The PDK used here is ASAP7 with modified .lib files: the timing, capacitance and power values were changed, while the .lef, .gds and wire RC files are unchanged. All results below are for the modified .lib, and differ from what the original PDK gives.

File: src/rtl/ham_encoder_stream.sv
// ham_encoder_stream: streaming Hamming(7,4) encoder with a 2-entry output buffer,
// optional single-bit error injection and delivered/injected word counters.
module ham_encoder_stream #(
    parameter int CNT_W = 16
) (
    input  logic             clk,
    input  logic             rst_n,
    input  logic             in_valid,
    output logic             in_ready,
    input  logic [3:0]       in_data,
    input  logic [2:0]       inj_pos,
    output logic             out_valid,
    input  logic             out_ready,
    output logic [6:0]       out_code,
    output logic             out_inj,
    input  logic             clr_cnt,
    output logic [CNT_W-1:0] word_cnt,
    output logic [CNT_W-1:0] inj_cnt
);
    logic [7:0] mem [2];
    logic [7:0] last;
    logic [1:0] occ;
    logic       wr_ptr, rd_ptr, live;
    logic [6:0] code, flip;
    logic       push, pop;

    always_comb begin
        code = {in_data[3], in_data[2], in_data[1], in_data[1] ^ in_data[2] ^ in_data[3],
                in_data[0], in_data[0] ^ in_data[2] ^ in_data[3], in_data[0] ^ in_data[1] ^ in_data[3]};
        flip = (inj_pos == 3'd0) ? 7'd0 : 7'd1 << (inj_pos - 3'd1);
    end

    // live holds in_ready low until the first clock after reset release
    assign in_ready  = live && occ != 2'd2;
    assign out_valid = occ != 2'd0;
    assign push      = in_valid && in_ready;
    assign pop       = out_valid && out_ready;
    assign {out_inj, out_code} = out_valid ? mem[rd_ptr] : last;

    always_ff @(posedge clk or negedge rst_n) begin
        if (!rst_n) begin
            mem[0]   <= '0;
            mem[1]   <= '0;
            last     <= '0;
            occ      <= '0;
            wr_ptr   <= 1'b0;
            rd_ptr   <= 1'b0;
            live     <= 1'b0;
            word_cnt <= '0;
            inj_cnt  <= '0;
        end else begin
            live <= 1'b1;
            if (push) begin
                mem[wr_ptr] <= {inj_pos != 3'd0, code ^ flip};
                wr_ptr      <= ~wr_ptr;
            end
            if (pop) begin
                last   <= mem[rd_ptr];
                rd_ptr <= ~rd_ptr;
            end
            occ <= occ + 2'(push) - 2'(pop);
            if (clr_cnt) begin
                word_cnt <= '0;
                inj_cnt  <= '0;
            end else if (pop) begin
                word_cnt <= word_cnt + CNT_W'(1);
                inj_cnt  <= inj_cnt + CNT_W'(mem[rd_ptr][7]);
            end
        end
    end
endmodule
File: config.mk
export PLATFORM = asap7
export DESIGN_NAME = ham_encoder_stream
export DESIGN_NICKNAME = d
export VERILOG_FILES = /design/src/rtl/ham_encoder_stream.sv
export SDC_FILE = /design/constraint.sdc
export NUM_CORES = 1
export LEC_CHECK = 0
export ABC_CLOCK_PERIOD_IN_PS = 660
export BUFFER_PORTS_ARGS = -buffer_cell BUFx2_ASAP7_75t_R
export CORE_ASPECT_RATIO = 0.5
export CORE_UTILIZATION = 35
export CORNER = TC
export DETAILED_ROUTE_END_ITERATION = 8
export GPL_ROUTABILITY_DRIVEN = 1
export SLEW_MARGIN = 20
export SYNTH_ARGS = -nofsm -noshare
export SYNTH_HDL_FRONTEND = slang
export SYNTH_SLANG_ARGS = --single-unit
export TC_NLDM_LIB_FILES = /design/modified/asap7sc7p5t_AO_RVT_TT_nldm_211120.lib /design/modified/asap7sc7p5t_INVBUF_RVT_TT_nldm_220122.lib /design/modified/asap7sc7p5t_OA_RVT_TT_nldm_211120.lib /design/modified/asap7sc7p5t_SIMPLE_RVT_TT_nldm_211120.lib /design/modified/asap7sc7p5t_SEQ_RVT_TT_nldm_220123.lib
File: constraint.sdc
# times in ps, capacitances in fF
create_clock -name clk -period 660 [get_ports clk]
set_clock_uncertainty 20 [all_clocks]
set_input_delay 33 -clock clk [delete_from_list [all_inputs] [get_ports clk]]
set_output_delay 33 -clock clk [all_outputs]
set_load 0.5 [all_outputs]
File: asap7_excerpts/config.mk
# From asap7/config.mk (excerpt)
# A value set with ?= is a default, which the design's own settings replace.
export DONT_USE_CELLS          = *x1p*_ASAP7* *xp*_ASAP7*
export DONT_USE_CELLS          += SDF* ICG*
export MIN_ROUTING_LAYER       ?= M2
export MIN_CLK_ROUTING_LAYER   ?= M4
export MAX_ROUTING_LAYER       ?= M7
File: asap7_excerpts/tech.lef
# From asap7/lef/asap7_tech_1x_201209.lef (excerpt)
LAYER M2
  TYPE ROUTING ;
  DIRECTION HORIZONTAL ;
  WIDTH 0.018 ;
  PITCH 0.045 0.036 ;
END M2
LAYER M3
  TYPE ROUTING ;
  DIRECTION VERTICAL ;
  PITCH 0.036 ;
  WIDTH 0.018 ;
END M3
LAYER M4
  TYPE ROUTING ;
  DIRECTION HORIZONTAL ;
  PITCH 0.048 ;
  WIDTH 0.024 ;
END M4
LAYER M5
  TYPE ROUTING ;
  DIRECTION VERTICAL ;
  PITCH 0.048 ;
  WIDTH 0.024 ;
END M5
LAYER M6
  TYPE ROUTING ;
  DIRECTION HORIZONTAL ;
  PITCH 0.064 ;
  WIDTH 0.032 ;
END M6
LAYER M7
  TYPE ROUTING ;
  DIRECTION VERTICAL ;
  PITCH 0.064 ;
  WIDTH 0.032 ;
  TYPE ROUTING ;
  DIRECTION VERTICAL ;
END M7
# From asap7/lef/asap7sc7p5t_28_R_1x_220121a.lef (excerpt)
SITE asap7sc7p5t
  CLASS CORE ;
  SIZE 0.054 BY 0.270 ;
END asap7sc7p5t
File: asap7_excerpts/setRC.tcl
# From asap7/setRC.tcl (excerpt)
# kohm/um and fF/um, for estimates until the routed wires are extracted.
set_layer_rc -layer M2 -resistance 4.62311E-02 -capacitance 1.84542E-01
set_layer_rc -layer M3 -resistance 3.63251E-02 -capacitance 1.53955E-01
set_layer_rc -layer M4 -resistance 2.03083E-02 -capacitance 1.89434E-01
set_layer_rc -layer M5 -resistance 1.93005E-02 -capacitance 1.71593E-01
set_layer_rc -layer M6 -resistance 1.18619E-02 -capacitance 1.76146E-01
set_layer_rc -layer M7 -resistance 1.25311E-02 -capacitance 1.47030E-01
set_wire_rc -signal -resistance 3.23151E-02 -capacitance 1.73323E-01
set_wire_rc -clock -resistance 5.13971E-02 -capacitance 1.44549E-01
File: asap7_excerpts/modified/cells.lib
/* Modified .lib (not the original ASAP7 values) */
/* An excerpt, not the whole library; the values are the modified ones that the flow read. It holds,
   for a selection of cell families, the type with the most instances after synthesis (run 1). It
   also covers part of the worst setup path after layout (run 1). Delay tables are given for some
   arcs of that path, cut to the rows and columns near its slews and loads. Of an arc's conditions,
   only those that set its delay on the path are kept. Further tables are examples, with their first
   few index points only. Units and nominal conditions, the same in each file, are given once. Other
   cells, attributes and tables are omitted. */
/* /design/modified/asap7sc7p5t_AO_RVT_TT_nldm_211120.lib (modified) */
library (asap7sc7p5t_AO_RVT_TT_nldm_211120) {
  delay_model : table_lookup;
  capacitive_load_unit (1,ff);
  leakage_power_unit : "1pW";
  time_unit : "1ps";
  voltage_unit : "1V";
  nom_voltage : 0.7;
  lu_table_template (delay_template_7x7_x1) {
    variable_1 : input_net_transition;
    variable_2 : total_output_net_capacitance;
  }
  cell (AO21x1_ASAP7_75t_R) {
    area : 0.08748;
    leakage_power () {
      value : 158.946;
    }
    pin (Y) {
      direction : output;
      function : "(A1 * A2) + (B)";
      max_capacitance : 46.08;
      timing () {
        related_pin : "B";
        timing_sense : positive_unate;
        timing_type : combinational;
        when : "(!A1 * A2)";
        cell_fall (delay_template_7x7_x1) {
          index_1 ("20, 40");
          index_2 ("0.72, 1.44, 2.88");
          values ( \
            "48.4963, 54.4677, 64.854", \
            "57.0151, 63.1879, 73.743" \
          );
        }
      }
    }
    pin (A1) {
      direction : input;
      capacitance : 0.411459;
    }
    pin (A2) {
      direction : input;
      capacitance : 0.421815;
    }
    pin (B) {
      direction : input;
      capacitance : 0.422345;
    }
  }
}
/* /design/modified/asap7sc7p5t_INVBUF_RVT_TT_nldm_220122.lib (modified) */
library (asap7sc7p5t_INVBUF_RVT_TT_nldm_211120) {
  lu_table_template (delay_template_7x7_x1) {
    variable_1 : input_net_transition;
    variable_2 : total_output_net_capacitance;
  }
  cell (BUFx2_ASAP7_75t_R) {
    area : 0.0729;
    leakage_power () {
      value : 148.704;
    }
    pin (Y) {
      direction : output;
      function : "A";
      max_capacitance : 92.16;
    }
    pin (A) {
      direction : input;
      capacitance : 0.512908;
    }
  }
  cell (BUFx4f_ASAP7_75t_R) {
    area : 0.11664;
    pin (Y) {
      direction : output;
      function : "A";
      max_capacitance : 184.32;
      timing () {
        related_pin : "A";
        timing_sense : positive_unate;
        timing_type : combinational;
        cell_rise (delay_template_7x7_x1) {
          index_1 ("10, 20, 40, 80");
          index_2 ("11.52, 23.04");
          values ( \
            "55.8563, 79.4668", \
            "62.4121, 85.8718", \
            "73.1454, 96.8828", \
            "87.535, 111.218" \
          );
        }
      }
    }
    pin (A) {
      direction : input;
      capacitance : 0.964022;
    }
  }
  cell (INVx1_ASAP7_75t_R) {
    area : 0.04374;
    leakage_power () {
      value : 48.0893;
    }
    pin (Y) {
      direction : output;
      function : "!A";
      max_capacitance : 46.08;
    }
    pin (A) {
      direction : input;
      capacitance : 0.52074;
    }
  }
  cell (INVx3_ASAP7_75t_R) {
    area : 0.0729;
    pin (Y) {
      direction : output;
      function : "!A";
      max_capacitance : 92.16;
      timing () {
        related_pin : "A";
        timing_sense : negative_unate;
        timing_type : combinational;
        cell_rise (delay_template_7x7_x1) {
          index_1 ("10, 20, 40");
          index_2 ("1.44, 2.88, 5.76");
          values ( \
            "10.4244, 13.4797, 18.9276", \
            "13.8399, 17.9107, 24.2691", \
            "18.419, 24.2571, 32.9502" \
          );
        }
      }
    }
    pin (A) {
      direction : input;
      capacitance : 1.48416;
    }
  }
}
/* /design/modified/asap7sc7p5t_OA_RVT_TT_nldm_211120.lib (modified) */
library (asap7sc7p5t_OA_RVT_TT_nldm_211120) {
  lu_table_template (delay_template_7x7_x1) {
    variable_1 : input_net_transition;
    variable_2 : total_output_net_capacitance;
  }
  power_lut_template (power_template_7x7_x1) {
    variable_1 : input_transition_time;
    variable_2 : total_output_net_capacitance;
  }
  cell (OA21x2_ASAP7_75t_R) {
    area : 0.10206;
    leakage_power () {
      value : 154.705;
    }
    pin (Y) {
      direction : output;
      function : "(A1 * B) + (A2 * B)";
      max_capacitance : 92.16;
      timing () {
        related_pin : "A1";
        timing_sense : positive_unate;
        timing_type : combinational;
        cell_rise (delay_template_7x7_x1) {
          index_1 ("5, 10");
          index_2 ("1.44, 2.88");
          values ( \
            "34.9179, 41.0231", \
            "37.4357, 43.5367" \
          );
        }
      }
      internal_power () {
        related_pin : "B";
        when : "(!A1 * A2)";
        rise_power (power_template_7x7_x1) {
          index_1 ("5, 10, 20");
          index_2 ("1.44, 2.88");
          values ( \
            "0.151036, 0.158335", \
            "0.147816, 0.154895", \
            "0.144177, 0.147455" \
          );
        }
      }
    }
    pin (A1) {
      direction : input;
      capacitance : 0.488122;
    }
    pin (A2) {
      direction : input;
      capacitance : 0.514704;
    }
    pin (B) {
      direction : input;
      capacitance : 0.503936;
    }
  }
}
/* /design/modified/asap7sc7p5t_SIMPLE_RVT_TT_nldm_211120.lib (modified) */
library (asap7sc7p5t_SIMPLE_RVT_TT_nldm_211120) {
  lu_table_template (delay_template_7x7_x1) {
    variable_1 : input_net_transition;
    variable_2 : total_output_net_capacitance;
  }
  power_lut_template (power_template_7x7_x1) {
    variable_1 : input_transition_time;
    variable_2 : total_output_net_capacitance;
  }
  cell (AND2x2_ASAP7_75t_R) {
    area : 0.08748;
    pin (Y) {
      direction : output;
      function : "(A * B)";
      max_capacitance : 92.16;
      timing () {
        related_pin : "A";
        timing_sense : positive_unate;
        timing_type : combinational;
        cell_fall (delay_template_7x7_x1) {
          index_1 ("40, 80, 160");
          index_2 ("2.88, 5.76, 11.52");
          values ( \
            "69.8182, 80.3694, 99.7045", \
            "89.9857, 101.055, 120.642", \
            "118.462, 130.209, 150.056" \
          );
        }
      }
    }
    pin (A) {
      direction : input;
      capacitance : 0.386661;
    }
    pin (B) {
      direction : input;
      capacitance : 0.421058;
    }
  }
  cell (AND3x1_ASAP7_75t_R) {
    area : 0.08748;
    leakage_power () {
      value : 177.338;
    }
    pin (Y) {
      direction : output;
      function : "(A * B * C)";
      max_capacitance : 46.08;
    }
    pin (A) {
      direction : input;
      capacitance : 0.471804;
    }
    pin (B) {
      direction : input;
      capacitance : 0.442412;
    }
    pin (C) {
      direction : input;
      capacitance : 0.441832;
    }
  }
  cell (NAND2x1_ASAP7_75t_R) {
    area : 0.08748;
    leakage_power () {
      value : 86.6737;
    }
    pin (Y) {
      direction : output;
      function : "(!A) + (!B)";
      max_capacitance : 46.08;
      timing () {
        related_pin : "A";
        timing_sense : negative_unate;
        timing_type : combinational;
        cell_rise (delay_template_7x7_x1) {
          index_1 ("5, 10, 20");
          index_2 ("0.72, 1.44");
          values ( \
            "16.3958, 21.0793", \
            "19.1061, 23.9433", \
            "24.8861, 29.6321" \
          );
        }
      }
    }
    pin (A) {
      direction : input;
      capacitance : 1.00008;
    }
    pin (B) {
      direction : input;
      capacitance : 1.00023;
    }
  }
  cell (NOR2x1_ASAP7_75t_R) {
    area : 0.08748;
    leakage_power () {
      value : 122.274;
    }
    pin (Y) {
      direction : output;
      function : "(!A * !B)";
      max_capacitance : 46.08;
      timing () {
        related_pin : "B";
        timing_sense : negative_unate;
        timing_type : combinational;
        cell_fall (delay_template_7x7_x1) {
          index_1 ("20, 40, 80, 160");
          index_2 ("0.72, 1.44");
          values ( \
            "23.1306, 29.3715", \
            "30.251, 38.7573", \
            "39.973, 51.4018", \
            "53.4109, 69.0058" \
          );
        }
      }
    }
    pin (A) {
      direction : input;
      capacitance : 0.911238;
    }
    pin (B) {
      direction : input;
      capacitance : 0.925634;
    }
  }
  cell (OR4x1_ASAP7_75t_R) {
    area : 0.10206;
    leakage_power () {
      value : 103.039;
    }
    pin (Y) {
      direction : output;
      function : "(A) + (B) + (C) + (D)";
      max_capacitance : 46.08;
      timing () {
        related_pin : "A";
        timing_sense : positive_unate;
        timing_type : combinational;
        cell_rise (delay_template_7x7_x1) {
          index_1 ("5, 10, 20");
          index_2 ("0.72, 1.44, 2.88");
          values ( \
            "26.0482, 31.965, 43.2034", \
            "29.3194, 35.2082, 46.457", \
            "34.9452, 40.8374, 52.1009" \
          );
        }
      }
    }
    pin (A) {
      direction : input;
      capacitance : 0.518672;
    }
    pin (B) {
      direction : input;
      capacitance : 0.480114;
    }
    pin (C) {
      direction : input;
      capacitance : 0.476566;
    }
    pin (D) {
      direction : input;
      capacitance : 0.493492;
    }
  }
  cell (TIEHIx1_ASAP7_75t_R) {
    area : 0.04374;
    leakage_power () {
      value : 1.20126;
    }
    pin (H) {
      direction : output;
      function : "1";
    }
  }
  cell (XNOR2x2_ASAP7_75t_R) {
    area : 0.16038;
    leakage_power () {
      value : 203.422;
    }
    pin (Y) {
      direction : output;
      function : "(A * B) + (!A * !B)";
      max_capacitance : 92.16;
      timing () {
        related_pin : "A";
        timing_sense : positive_unate;
        timing_type : combinational;
        when : "B";
        cell_rise (delay_template_7x7_x1) {
          index_1 ("5, 10");
          index_2 ("1.44, 2.88");
          values ( \
            "42.6772, 49.8796", \
            "44.9274, 52.1289" \
          );
        }
      }
      internal_power () {
        related_pin : "B";
        when : "!A";
        rise_power (power_template_7x7_x1) {
          index_1 ("5, 10");
          index_2 ("1.44, 2.88");
          values ( \
            "0.700258, 0.711466", \
            "0.694597, 0.70534" \
          );
        }
      }
    }
    pin (A) {
      direction : input;
      capacitance : 0.778124;
    }
    pin (B) {
      direction : input;
      capacitance : 0.752278;
    }
  }
}
/* /design/modified/asap7sc7p5t_SEQ_RVT_TT_nldm_220123.lib (modified) */
library (asap7sc7p5t_SEQ_RVT_TT_nldm_220123) {
  lu_table_template (delay_template_7x7) {
    variable_1 : input_net_transition;
    variable_2 : total_output_net_capacitance;
  }
  power_lut_template (passive_power_template_7x1) {
    variable_1 : input_transition_time;
  }
  cell (DFFASRHQNx1_ASAP7_75t_R) {
    area : 0.37908;
    leakage_power () {
      value : 415.519;
    }
    pin (QN) {
      direction : output;
      function : "IQN";
      max_capacitance : 46.08;
      timing () {
        related_pin : "CLK";
        timing_sense : non_unate;
        timing_type : rising_edge;
        cell_fall (delay_template_7x7) {
          index_1 ("40, 80");
          index_2 ("1.44, 2.88");
          values ( \
            "107.456, 121.639", \
            "120.276, 134.464" \
          );
        }
      }
    }
    pin (CLK) {
      direction : input;
      capacitance : 0.476786;
      internal_power () {
        when : "(!D * !RESETN * !SETN * !QN)";
        rise_power (passive_power_template_7x1) {
          index_1 ("5, 10, 20");
          values ( \
            "0.392511, 0.388239, 0.381065" \
          );
        }
      }
    }
    pin (D) {
      direction : input;
      capacitance : 0.578529;
    }
    pin (RESETN) {
      direction : input;
      capacitance : 0.761984;
    }
    pin (SETN) {
      direction : input;
      capacitance : 1.11183;
    }
    ff (IQN,IQNN) {
      clear : "!SETN";
      clocked_on : "CLK";
      next_state : "!D";
      preset : "!RESETN";
    }
  }
}
# results with the modified .lib
After elaboration in Yosys (flattened, before gate mapping)
Cells that the tools add are included.
{"block": "word_totals", "regBits": 61, "in_bits": 12, "wordCells": 50}
{"block": "classes", "add_sub_neg": 5, "order_cmp": 3, "n_eq_ne": 1, "n_shift": 1, "mux": 12, "n_bitwise": 11, "n_reduce_logical": 8}
{"cell": "16-bit two-way mux", "count": 4}
{"cell": "8-bit two-way mux", "count": 5}
{"cell": "16-bit by 1-bit adder with 16-bit output", "count": 1}
{"cell": "16-bit by 1-bit adder with 16-bit output, second input constant", "count": 1}
{"cell": "16-bit bitwise mux", "count": 1}
{"cell": "8-bit demux with 1-bit select", "count": 1}
{"cell": "7-bit two-way mux", "count": 1}
{"cell": "1-bit by 3-bit << shifter with 7-bit output, first input constant", "count": 1}
{"cell": "7-bit XOR", "count": 1}
{"cell": "1-bit XOR", "count": 6}
{"cell": "2-bit >= comparator, second input constant", "count": 2}
{"cell": "1-bit logical AND", "count": 4}
{"cell": "1-bit inverter with 2-bit output", "count": 2}
{"cell": "2-bit nonzero test", "count": 2}
{"cell": "3-bit zero test", "count": 1}
{"cell": "3-bit nonzero test", "count": 1}
{"cell": "3-bit by 1-bit subtractor with 3-bit output, second input constant", "count": 1}
{"cell": "2-bit by 1-bit adder with 2-bit output", "count": 1}
{"cell": "2-bit by 1-bit less-than comparator with 1-bit output, second input constant", "count": 1}
{"cell": "2-bit inequality test, second input constant", "count": 1}
{"cell": "1-bit inverter", "count": 2}
{"cell": "2-bit by 1-bit subtractor with 2-bit output", "count": 1}

Logic depth before layout (Yosys ltp)
Gate-level depths: netlist (run 1).
{"block": "logic_depth", "depth_word": 7, "mapped_depth": 8, "mapped_depth_nobuf": 6}

Worst setup path before layout (run 1)
OpenSTA, ideal clock, no wires.
{"block": "synth_path", "path_kind": "register to register", "start": "register occ[1]", "end": "register inj_cnt[15]", "arrival_ps": 528.8, "t_required_ps": 601.8, "slack_ps": 73.0, "stages_incl_launch_ff": 8, "cell_sequence": "DFFASRHQNx1 -> AND2x2 -> INVx3 -> AND2x2 -> AND3x1 -> BUFx3 -> AND3x1 -> OA21x2"}
{"block": "synth_between", "elab_chain_cells": 3}
{"item": "start: declaration", "line_no": "22", "text": "logic [1:0] occ;"}
{"item": "start signal: assignment", "line_no": "61", "text": "occ <= occ + 2'(push) - 2'(pop);"}
{"item": "2-bit nonzero test", "line_no": "35", "text": "assign out_valid = occ != 2'd0;"}
{"item": "1-bit logical AND", "line_no": "37", "text": "assign pop = out_valid && out_ready;"}
{"item": "2-bit nonzero test (no line)"}
{"item": "end signal: assignment", "line_no": "67", "text": "inj_cnt <= inj_cnt + CNT_W'(mem[rd_ptr][7]);"}
{"item": "end: declaration", "line_no": "18", "text": "output logic [CNT_W-1:0] inj_cnt"}
Every way passes these cells.
A chain may end at the register's enable or synchronous reset.

Worst setup path in the final report (run 1)
{"block": "layout_path", "start": "register occ[1]", "end": "output port out_code[5]"}
{"block": "layout_between", "elab_chain_cells": 2}
{"item": "2-bit nonzero test", "line_no": "35"}
{"item": "8-bit two-way mux", "line_no": "38", "text": "assign {out_inj, out_code} = out_valid ? mem[rd_ptr] : last;"}
{"item": "end: declaration", "line_no": "14", "text": "output logic [6:0] out_code,"}
Every way passes these cells.

Cells and area after synthesis (run 1), for the excerpt's cell types
{"cell": "DFFASRHQNx1", "count": 61, "area_um2": 23.124}
{"cell": "INVx1", "count": 51, "area_um2": 2.231}
{"cell": "OA21x2", "count": 31, "area_um2": 3.164}
{"cell": "NAND2x1", "count": 27, "area_um2": 2.362}
{"cell": "AND3x1", "count": 26, "area_um2": 2.274}
{"cell": "XNOR2x2", "count": 25, "area_um2": 4.010}
{"cell": "BUFx2", "count": 20, "area_um2": 1.458}
{"cell": "AND2x2", "count": 17, "area_um2": 1.487}
{"cell": "AO21x1", "count": 15, "area_um2": 1.312}
{"cell": "NOR2x1", "count": 13, "area_um2": 1.137}
{"cell": "OR4x1", "count": 11, "area_um2": 1.123}
{"cell": "INVx3", "count": 1, "area_um2": 0.073}
{"cell": "TIEHIx1", "count": 1, "area_um2": 0.044}
{"cell": "types not in the excerpt (14)", "count": 55, "area_um2": 6.211}
{"cell": "total", "count": 354, "area_um2": 50.009}

Slew, load and delay along the final worst setup path (run 1)
Extracted parasitics: loads include the wires, and delays are computed at the effective capacitance, not at the whole load.
{"block": "layout_launch", "path_kind": "register to output", "launch_clock_arrival_ps": 138.9}
{"cell": "DFFASRHQNx1", "arc": "CLK -> QN", "edge_in_out": "rise -> fall", "input_wire_delay_ps": 0.0, "input_slew_ps": 47.5, "output_load_fF": 2.37, "arc_delay_ps": 118.9, "t_out_ps": 257.8}
{"cell": "AND2x2", "arc": "A -> Y", "edge_in_out": "fall -> fall", "input_wire_delay_ps": 0.2, "input_slew_ps": 54.7, "output_load_fF": 2.90, "arc_delay_ps": 77.1, "t_out_ps": 335.0}
{"cell": "INVx3", "arc": "A -> Y", "edge_in_out": "fall -> rise", "input_wire_delay_ps": 0.5, "input_slew_ps": 31.9, "output_load_fF": 2.60, "arc_delay_ps": 20.6, "t_out_ps": 356.2}
{"cell": "BUFx4f", "arc": "A -> Y", "edge_in_out": "rise -> rise", "input_wire_delay_ps": 0.1, "input_slew_ps": 23.0, "output_load_fF": 13.19, "arc_delay_ps": 65.6, "t_out_ps": 421.9}
{"cell": "NOR2x1", "arc": "B -> Y", "edge_in_out": "rise -> fall", "input_wire_delay_ps": 3.5, "input_slew_ps": 71.6, "output_load_fF": 0.65, "arc_delay_ps": 36.9, "t_out_ps": 462.3}
{"cell": "AO21x1", "arc": "B -> Y", "edge_in_out": "fall -> fall", "input_wire_delay_ps": 0.1, "input_slew_ps": 38.2, "output_load_fF": 0.85, "arc_delay_ps": 57.4, "t_out_ps": 519.8}
{"cell": "BUFx2", "arc": "A -> Y", "edge_in_out": "fall -> fall", "input_wire_delay_ps": 0.1, "input_slew_ps": 23.3, "output_load_fF": 0.70, "arc_delay_ps": 47.4, "t_out_ps": 567.3}
{"block": "layout_capture", "arrival_ps": 567.3, "t_required_ps": 607.0, "slack_ps": 39.7}

# results with the modified .lib
==> results of run 1 <==
-- power groups by stage --
| stage | Clock (mW) | Sequential, mW | Combinational [mW] |
|---|---|---|---|
| 2_1_floorplan | 0 | 0.204 | 0.159 |
| 3_3_place_gp | 0 | 0.207 | 0.178 |
| 3_5_place_dp | 0 | 0.207 | 0.179 |
| 4_1_cts | 0.0820 | 0.202 | 0.181 |
| 5_1_grt | 0.0860 | 0.204 | 0.190 |
| 6_report | 0.0806 | 0.202 | 0.179 |
-- layer usage --
layer / vias up / share of wire [%] / GRT usage [%]
M7: - / 0 / 0
M6: 0 / 0 / 0
M5: 0 / 3.2 / 1.69
M4: 43 / 5.9 / 1.94
M3: 127 / 47 / 11.1
M2: 1836 / 43 / 13.8
M1: 1335 / - / -
-- stage by stage --
step | worst slack, ps | utilization, %
after floorplan | 73.0 | -
after global placement | 60.7 | 40.7
after detailed placement | 53.0 | 40.7
after CTS | 21.6 | 42.7
after global routing | 11.4 | 42.8
final | 39.7 | 42.8
-- sequential cells by signal (all words and copies together), names as in the netlist --
signal    cells
inj_cnt      16
last          8
live          1
mem          16
occ           2
rd_ptr        1
word_cnt     16
wr_ptr        1
-- path summary, 6_finish.rpt --
path                        startpoint            to  slack [ps]  cells past startpoint
setup / recovery                occ[1]   out_code[5]          40                      6
hold / removal                   rst_n        mem[9]           7                      4
setup reg to reg           word_cnt[0]  word_cnt[15]          49                      5
hold reg to reg                mem[14]       mem[14]          78                      1
max in group asynchronous        rst_n       last[7]         556                      4
min in group clk              in_valid        occ[1]          13                      4
-- critical path: stages (launching register included) --
cell         delay (ps)
DFFASRHQNx1         119
AND2x2               77
INVx3                21
BUFx4f               66
NOR2x1               37
AO21x1               57
BUFx2                47
-- cell families (layout without fill, tap and decap cells) --
group                     after synthesis  count (layout)  share of synthesized area [%]
buffers and inverters                  76             146                           8.34
DFF                                    61              61                           46.2
AOI/OAI and AO/OA                      73              73                           15.2
xor gates and xnor gates               27              27                           8.69
and+or+nand+nor                       116             116                           21.4
other                                   1              62                         0.0875
-- Yosys cell counts, types with 2 or more instances --
cell / count
BUFx2: 20
BUFx3: 3
OA21x2: 31
OR5x1: 6
AOI21x1: 14
OR2x2: 2
OR4x1: 11
DFFASRHQNx1: 61
NOR2x1: 13
XNOR2x2: 25
OR3x1: 10
AND2x4: 2
AO21x1: 15
OA211x2: 3
AND3x1: 26
AND2x2: 17
INVx1: 51
OAI21x1: 9
NAND2x1: 27
-- cell type report --
cell class | count | area share [%]
well taps | 62 | 3.00
multi-input cells | 216 | 37.6
repair buffers | 78 | 10.0
inverters | 52 | 3.82
flip-flops and latches | 61 | 38.4
tie cells | 62 | 4.50
clock buffers | 9 | 1.52
clock inverters | 7 | 1.19
-- timing repair --
action | 4_1_cts | 5_1_grt
hold buffers | 15 | 1
endpoints found under the setup margin | 0 | 3
endpoints found under the hold margin | 69 | 1
==> out/qor.txt, run 1 <==
Largest net degree at the start of global routing - 43
Async SR Flop Fraction - 100%
Storage element area - 23.1 µm²
Max Cap Violations - 0
Initial core utilization - 35.5%
P per Cell Area - 7660 mW/mm²
Sum Neg Setup Slack - 0 ps
Die Y - 10.5 µm
Synth-to-Final Area Change - 20.6%
Switching pwr - 136 µW
Area occupied by multi-input gates - 22.7 µm²
Lkg Pwr - 53.2 nW
Final setup viols - 0
Number of global-route vias before repair - 3125
CTS H-tree depth - 3
Mapped cell area - 50.0 µm²
Actual slew at the worst max-slew pin - 176 ps
Clock Path Buffers - 2
Port Buffers - 53
Critical path type - reg2out
CTS Sinks - 61
CTS tree - built
Core ar. - 141 µm²
Rel. slew slack - 44.9%
Switching power share of the total - 29.5%
Wire length on M3 - 426 µm
Vias - 3341
Worst-path clk slew - 51 ps
Drt first-iter violations - 50
Cts bufs inserted - 9
Min-Delay Path Class - in2async
Std-Cell Rows - 31
RSZ-0062 raised after global routing - false
Cell taking the most area after synthesis - DFFASRHQNx1
# DRC - 0
Sequential element share of the synthesized area - 46.2%
Ys Warns - 1
WL final - 899 µm
Fin. Hold Viols - 0
Crit. End Element - output port
Area after DPL - 57.4 µm²
WP data arrival - 567 ps
Pre-antenna DRT Iters - 3
Most frequent cells in the layout - 67 x BUFx2, 62 x TIEHIx1, 61 x DFFASRHQNx1, 51 x INVx1, 31 x OA21x2
Share of layout cells above drive strength 1 - 36.3%
Reg power frac - 43.7%
First-pass GRT wire length - 1490 µm
Die width - 18.9 µm
Cell Count, Final, Fillers Out - 547
Flip-flop and latch count after synthesis - 61
WHS - 6.62 ps
Number of fillers in the final layout - 750
Yosys top cell area share - 46.2%
Crit-path max FO - 17
Routed length per placed instance - 1.64 µm
Io pins - 54
Prevailing post-synth register cell - DFFASRHQNx1
Die ar. - 198 µm²
Clk Latency, worst-skew pair - 141 ps
Avg Vias per Cell - 6.11
Slew Viols, Final - 0
Max Freq - 1610 MHz
Comb pwr share - 38.9%
Setup Fix Bufs, Post-CTS - 0
Avg Cell Area, Syn - 0.141 µm²
Post-layout nets - 492
All-Layer GR Usage - 5.84%
Final Power - 462 µW
Minimum clock period - 620 ps
Synth area leaders - DFFASRHQNx1 46%, XNOR2x2 8.0%, OA21x2 6.3%, NAND2x1 4.7%, AND3x1 4.5%
Status - completed
CTS Root Cell - BUFx4
Most common cell after layout, fill and taps aside - BUFx2
Worst VDD drop - 0.00176 V
Worst EP required - 607 ps
Design area - 60.3 µm²
Ant diodes - 0
Yosys cell types - 27
CP startpoint kind - flip-flop
Global route overflow - 0
Clock share of power - 17.5%
M2 WL - 390 µm
M4 wire length - 53 µm
Internal Dissipation - 325 µW
Post-route ant nets - 0
DP Cell Count - 515
Final period utilization - 94.0%
Placer congestion estimate - 0.556
Post-DP HPWL - 664 µm
Syn Inst Count - 354
(Power assumes the default switching activity.)
==> run 2: changes to the inputs <==
- CORE_ASPECT_RATIO: 0.5 -> default
- RECOVER_POWER: default -> 100
# results with the modified .lib
==> run 2 against run 1 <==
Against the previous run: worst setup slack got worse by 6.0 ps; first-iteration DRC count rose by 54%; the flow now finishes with violations (max-slew violations); flip-flop and latch count did not move; die area fell by 1.5%; via count rose by 2.3%.
==> out/qor.txt, run 2 (synthesis results as in run 1) <==
Fin. Hold Viols - 0 (unchanged)
Rel. slew slack - -10.6% (-55 points)
Comb pwr share - 39.7% (+0.8 points)
Most frequent cells in the layout - 73 x BUFx2, 62 x TIEHIx1, 61 x DFFASRHQNx1, 51 x INVx1, 31 x OA21x2
Critical path's largest stage delay - 116 ps (-3 ps)
Global route overflow - 0 (unchanged)
Pre-antenna DRT Iters - 3 (unchanged)
Worst EP required - 607 ps (about the same)
# DRC - 0 (unchanged)
Final period utilization - 94.9% (+0.90 points)
CTS tree - built
CP startpoint kind - flip-flop
Routed length per placed instance - 1.63 µm (-0.80%)
Placer congestion estimate - 0.528 (-5.2%)
Port Buffers - 53 (unchanged)
Vias - 3418 (+2.3%)
WL final - 926 µm (+3.0%)
Slew Viols, Final - 40 (+40)
P per Cell Area - 7520 mW/mm² (-1.8%)
Core ar. - 138 µm² (-2.2%)
Synth-to-Final Area Change - 20.9%
Crit. End Element - output port
CTS H-tree depth - 3 (unchanged)
Sum Neg Setup Slack - 0 ps (unchanged)
Post-DP HPWL - 671 µm (+1.1%)
Critical path type - reg2out
DP Cell Count - 537 (+4.3%)
Post-route ant nets - 0 (unchanged)
CTS Root Cell - BUFx4
Number of fillers in the final layout - 744 (-0.80%)
Worst VDD drop - 0.00200 V (+14%)
Reg power frac - 44.1% (+0.4 points)
Largest regs - inj_cnt (16), mem (16), word_cnt (16)
Critical path's slowest cell - DFFASRHQNx1
Number of global-route vias before repair - 3222 (+3.1%)
Actual slew at the worst max-slew pin - 354 ps (+178 ps)
Switching power share of the total - 28.3% (-1.2 points)
Avg Vias per Cell - 6.02 (-1.5%)
Critical path, cell by cell - AND2x2 -> INVx3 -> BUFx3 -> NOR2x1 -> AO21x1 -> BUFx2
Die Y - 14.0 µm (+33%)
WP data arrival - 573 ps (+6 ps)
Std-Cell Rows - 43 (+39%)
Clk Latency, worst-skew pair - 137 ps (-4 ps)
Max Cap Violations - 0 (unchanged)
Failing checks - max-slew violations
Switching pwr - 129 µW (-5.7%)
Initial core utilization - 36.3% (+0.79 points)
Worst reg2reg setup slack - 56 ps (+6 ps)
Die width - 14.0 µm (-26%)
Ant diodes - 0 (unchanged)
Cts bufs inserted - 9 (unchanged)
All-Layer GR Usage - 6.13% (+0.28 points)
Final Power - 454 µW (-1.6%)
Post-layout nets - 490 (-0.41%)
Worst-path clk slew - 42 ps (-9 ps)
First-pass GRT wire length - 1530 µm (+2.5%)
CTS Sinks - 61 (unchanged)
Die ar. - 195 µm² (-1.5%)
Cell Count, Final, Fillers Out - 568 (+3.8%)
Most common cell after layout, fill and taps aside - BUFx2
CP Buf/Inv Count - 3 (unchanged)
RSZ-0062 raised after global routing - false
Drt first-iter violations - 77 (+54%)
Max Freq - 1600 MHz (-0.95%)
Status - finished with violations
Clock Path Buffers - 2 (unchanged)
Delay-heaviest family, CP - buffers and inverters
Lkg Pwr - 52.2 nW (-1.8%)
Share of layout cells above drive strength 1 - 36.1% (-0.19 points)
Internal Dissipation - 326 µW (+0.17%)
Minimum clock period - 626 ps (+5.96 ps)
Final setup viols - 0 (unchanged)
Min-Delay Path Class - in2reg
Area occupied by multi-input gates - 22.7 µm² (about the same)
Crit-path max FO - 11 (-6)
Largest net degree at the start of global routing - 40 (-7.0%)
Storage element area - 23.1 µm² (unchanged)
Io pins - 54 (unchanged)
Clock share of power - 16.2% (-1.3 points)
-- run 2: cell count changes in the layout (fill, tap and decap cells not counted), sizes merged --
cell and change:
BUF +3, INV -6
-- run 2: layout make-up --
class | count | share of cell area (%)
Sequential cell | 61 | 38.3
Multi-Input combinational cell | 216 | 37.5
Timing Repair Buffer | 76 | 9.31
Tie cell | 62 | 4.49
Tap cell | 86 | 4.15
Inverter | 52 | 3.81
Clock buffer | 14 | 2.34
Clock inverter | 1 | 0.121
-- run 2: metal layers --
layer	part of all wire, %	global-route usage [%]	routed length [µm]
M7	0	0	0
M4	7.6	2.14	70
M6	0	0	0
M3	48	11.6	445
M5	3.1	2.13	29
M2	41	14.2	381
-- run 2: final timing paths --
| kind | start | to | depth (start not counted) |
|---|---|---|---|
| min in group asynchronous | rst_n | mem[1] | 4 |
| worst min-delay path | clr_cnt | inj_cnt[7] | 5 |
| worst max register to register | occ[0] | occ[1] | 7 |
| worst max-delay path | occ[0] | out_code[2] | 6 |
| max in group asynchronous | rst_n | last[0] | 4 |
| worst min register to register | mem[14] | mem[14] | 1 |
-- run 2: repair_timing --
action | 4_1_cts | 5_1_grt
setup endpoints to repair | 0 | 3
hold buffers | 15 | 0
setup buffers | 0 | 1
endpoints found under the hold margin | 57 | 0
-- run 2: tightest hold or removal path: cells and delay by family --
family,cells,cell delay [ps]
buffers and inverters,3,103
AO/OA/AOI/OAI,1,16
AND/OR/NAND/NOR,1,42
-- run 2: stage by stage --
step           worst slack (ps)  area [µm²]  hold WS, ps  util (%)
5_1_grt                    6.43        60.4         1.86      43.8
4_1_cts                    11.1        60.5         2.18      43.9
6_report                   33.7        60.4         6.42      43.8
2_1_floorplan              73.0        52.7        -20.0         -
3_3_place_gp               31.9        57.8         62.2      41.9
3_5_place_dp               15.2        57.8         61.6      41.9
-- run 2: power groups by stage --
stage / Sequential, mW / Combinational (mW) / Clock [mW]
detailed placement: 0.206 / 0.179 / 0
finish: 0.201 / 0.180 / 0.0735
global route: 0.202 / 0.191 / 0.0791
global placement: 0.206 / 0.178 / 0
CTS: 0.201 / 0.181 / 0.0748
floorplan: 0.204 / 0.159 / 0
==> run 3: changes to the inputs <==
==> constraint.sdc (replaced) <==
# times in ps, capacitances in fF
create_clock -name clk -period 660 [get_ports clk]
set_clock_uncertainty 20 [all_clocks]
set_input_delay 99 -clock clk [delete_from_list [all_inputs] [get_ports clk]]
set_output_delay 99 -clock clk [all_outputs]
set_load 0.5 [all_outputs]
# results with the modified .lib
==> run 3 against run 2 <==
Against the previous run: first-iteration DRC count down 10%; via count up 1.8%; worst hold slack better by 19 ps; non-clock buffer count down 5; die area unchanged; total power up 4.9%; combinational power up 10%; sequential share of layout area down 0.17 points; global-route usage down 0.31 points; final cell count down 0.70%; design area up 0.46%; the run now ends clean; highest routed layer unchanged; clock power up 6.4%.
==> out/qor.txt, run 3 (synthesis results as in run 1) <==
Status - completed
Number of fillers in the final layout - 707 (-5.0%)
Number of global-route vias before repair - 3178 (-1.4%)
Storage element area - 23.1 µm² (unchanged)
Min-Delay Path Class - in2async
Worst EP required - 541 ps (-66 ps)
Cell Count, Final, Fillers Out - 564 (-0.70%)
WP data arrival - 524 ps (-49 ps)
Die width - 14.0 µm (unchanged)
Largest regs - inj_cnt (16), mem (16), word_cnt (16)
Die ar. - 195 µm² (unchanged)
Ant diodes - 0 (unchanged)
Most common cell after layout, fill and taps aside - TIEHIx1
Critical path's slowest cell - DFFASRHQNx1
Final core occ - 44.0% (+0.20 points)
Critical path's largest stage delay - 128 ps (+11 ps)
P per Cell Area - 7850 mW/mm² (+4.4%)
Crit. End Element - output port
Fin. Hold Viols - 0 (unchanged)
First-pass GRT wire length - 1460 µm (-4.4%)
Design area - 60.7 µm² (+0.46%)
Worst-path clk slew - 43 ps (about the same)
CTS Root Cell - BUFx4
CP Buf/Inv Count - 2 (-1)
Final period utilization - 97.5% (+2.6 points)
Lkg Pwr - 53.2 nW (+2.0%)
CTS Sinks - 61 (unchanged)
Crit path top cell by count - BUFx3
Core ar. - 138 µm² (unchanged)
Slew Viols, Final - 0 (-100%)
CTS tree - built
Post-layout nets - 485 (-1.0%)
Initial core utilization - 36.3% (unchanged)
WL final - 925 µm (-0.11%)
Actual slew at the worst max-slew pin - 178 ps (-176 ps)
Largest net degree at the start of global routing - 49 (+23%)
Post-route ant nets - 0 (unchanged)
Drt first-iter violations - 69 (-10%)
CP startpoint kind - flip-flop
Pre-antenna DRT Iters - 2 (-1)
Most frequent cells in the layout - 62 x TIEHIx1, 61 x DFFASRHQNx1, 59 x BUFx2, 50 x INVx1, 31 x OA21x2
Routed length per placed instance - 1.64 µm (+0.60%)
Area after DPL - 57.8 µm² (-0.13%)
# DRC - 0 (unchanged)
Avg Vias per Cell - 6.17 (+2.5%)
Rel. slew slack - 44.5% (+55 points)
Synth-to-Final Area Change - 21.4%
WHS - 25.7 ps (+19.3 ps)
Vias - 3480 (+1.8%)
Clock Path Buffers - 2 (unchanged)
Crit-path max FO - 5 (-6)
Minimum clock period - 643 ps (+16.9 ps)
Critical path type - reg2out
Post-DP HPWL - 658 µm (-1.9%)
Max Freq - 1550 MHz (-2.6%)
Die Y - 14.0 µm (unchanged)
Max Cap Violations - 0 (unchanged)
Delay-heaviest family, CP - flip-flops
CTS H-tree depth - 3 (unchanged)
DP Cell Count - 536 (-0.19%)
Cts bufs inserted - 9 (unchanged)
Std-Cell Rows - 43 (unchanged)
Io pins - 54 (unchanged)
RSZ-0062 raised after global routing - true
Critical path, cell by cell - BUFx3 -> AND2x4 -> AOI21x1 -> AO21x1 -> BUFx3
Clk Latency, worst-skew pair - 138 ps (about the same)
Global route overflow - 0 (unchanged)
Share of layout cells above drive strength 1 - 35.6% (-0.53 points)
All-Layer GR Usage - 5.81% (-0.31 points)
Placer congestion estimate - 0.537 (+1.8%)
Port Buffers - 53 (unchanged)
Worst VDD drop - 0.00186 V (-7.0%)
Final setup viols - 0 (unchanged)
Area occupied by multi-input gates - 22.8 µm² (+0.45%)
run 3: cell count changes in the layout (fill, tap and decap cells not counted), sizes merged:
cell,previous run,this run
BUF,90,84
INV,53,55
run 3: path summary, 6_finish.rpt:
check	startpoint	to	slack (ps)	depth (start not counted)
setup / recovery	rd_ptr	out_inj	17	5
hold / removal	rst_n	inj_cnt[3]	26	3
setup reg to reg	rd_ptr	inj_cnt[7]	23	6
hold reg to reg	mem[11]	mem[11]	80	1
max in group asynchronous	rst_n	last[2]	253	5
min in group clk	in_data[0]	mem[10]	38	3
run 3: routing by layer:
layer	vias to the layer above	routed length, µm	track usage [%]
M1	1321	-	-
M5	0	28	2.15
M4	33	77	2.02
M3	186	453	11.2
M7	-	0	0
M6	0	0	0
M2	1940	366	13.2
run 3: tightest hold or removal path: cells and delay by family:
family                 cells  cell delay (ps)
buffers and inverters      3              153
run 3: where the power goes:
part	total, mW	internal, mW	switching (mW)
Clock	0.0782	0.0374	0.0409
Combinational	0.198	0.122	0.0756
Sequential	0.201	0.182	0.0191
run 3: repair_timing:
action                                  4_1_cts  5_1_grt
pin swaps                                     0        4
resized for setup                             5        8
gates cloned                                  0        2
hold endpoints to repair                     48       16
endpoints found under the setup margin        6        6
setup buffers                                 2        3
hold buffers                                  2        1
run 3: stage by stage:
step	setup WS [ps]	power (mW)	TNS (ps)
4_1_cts	4.69	0.466	0
6_report	16.8	0.477	0
5_1_grt	-5.37	0.494	-7.70
2_1_floorplan	73.0	0.363	0
3_5_place_dp	20.8	0.385	0
3_3_place_gp	36.8	0.384	0
run 3: area by class of cell:
class	count	share of cell area, %
Tap cell	86	4.13
Clock inverter	3	0.408
Inverter	52	3.89
Timing Repair Buffer	71	9.22
Multi-Input combinational cell	216	37.5
Clock buffer	13	2.28
Sequential cell	61	38.1
Tie cell	62	4.47
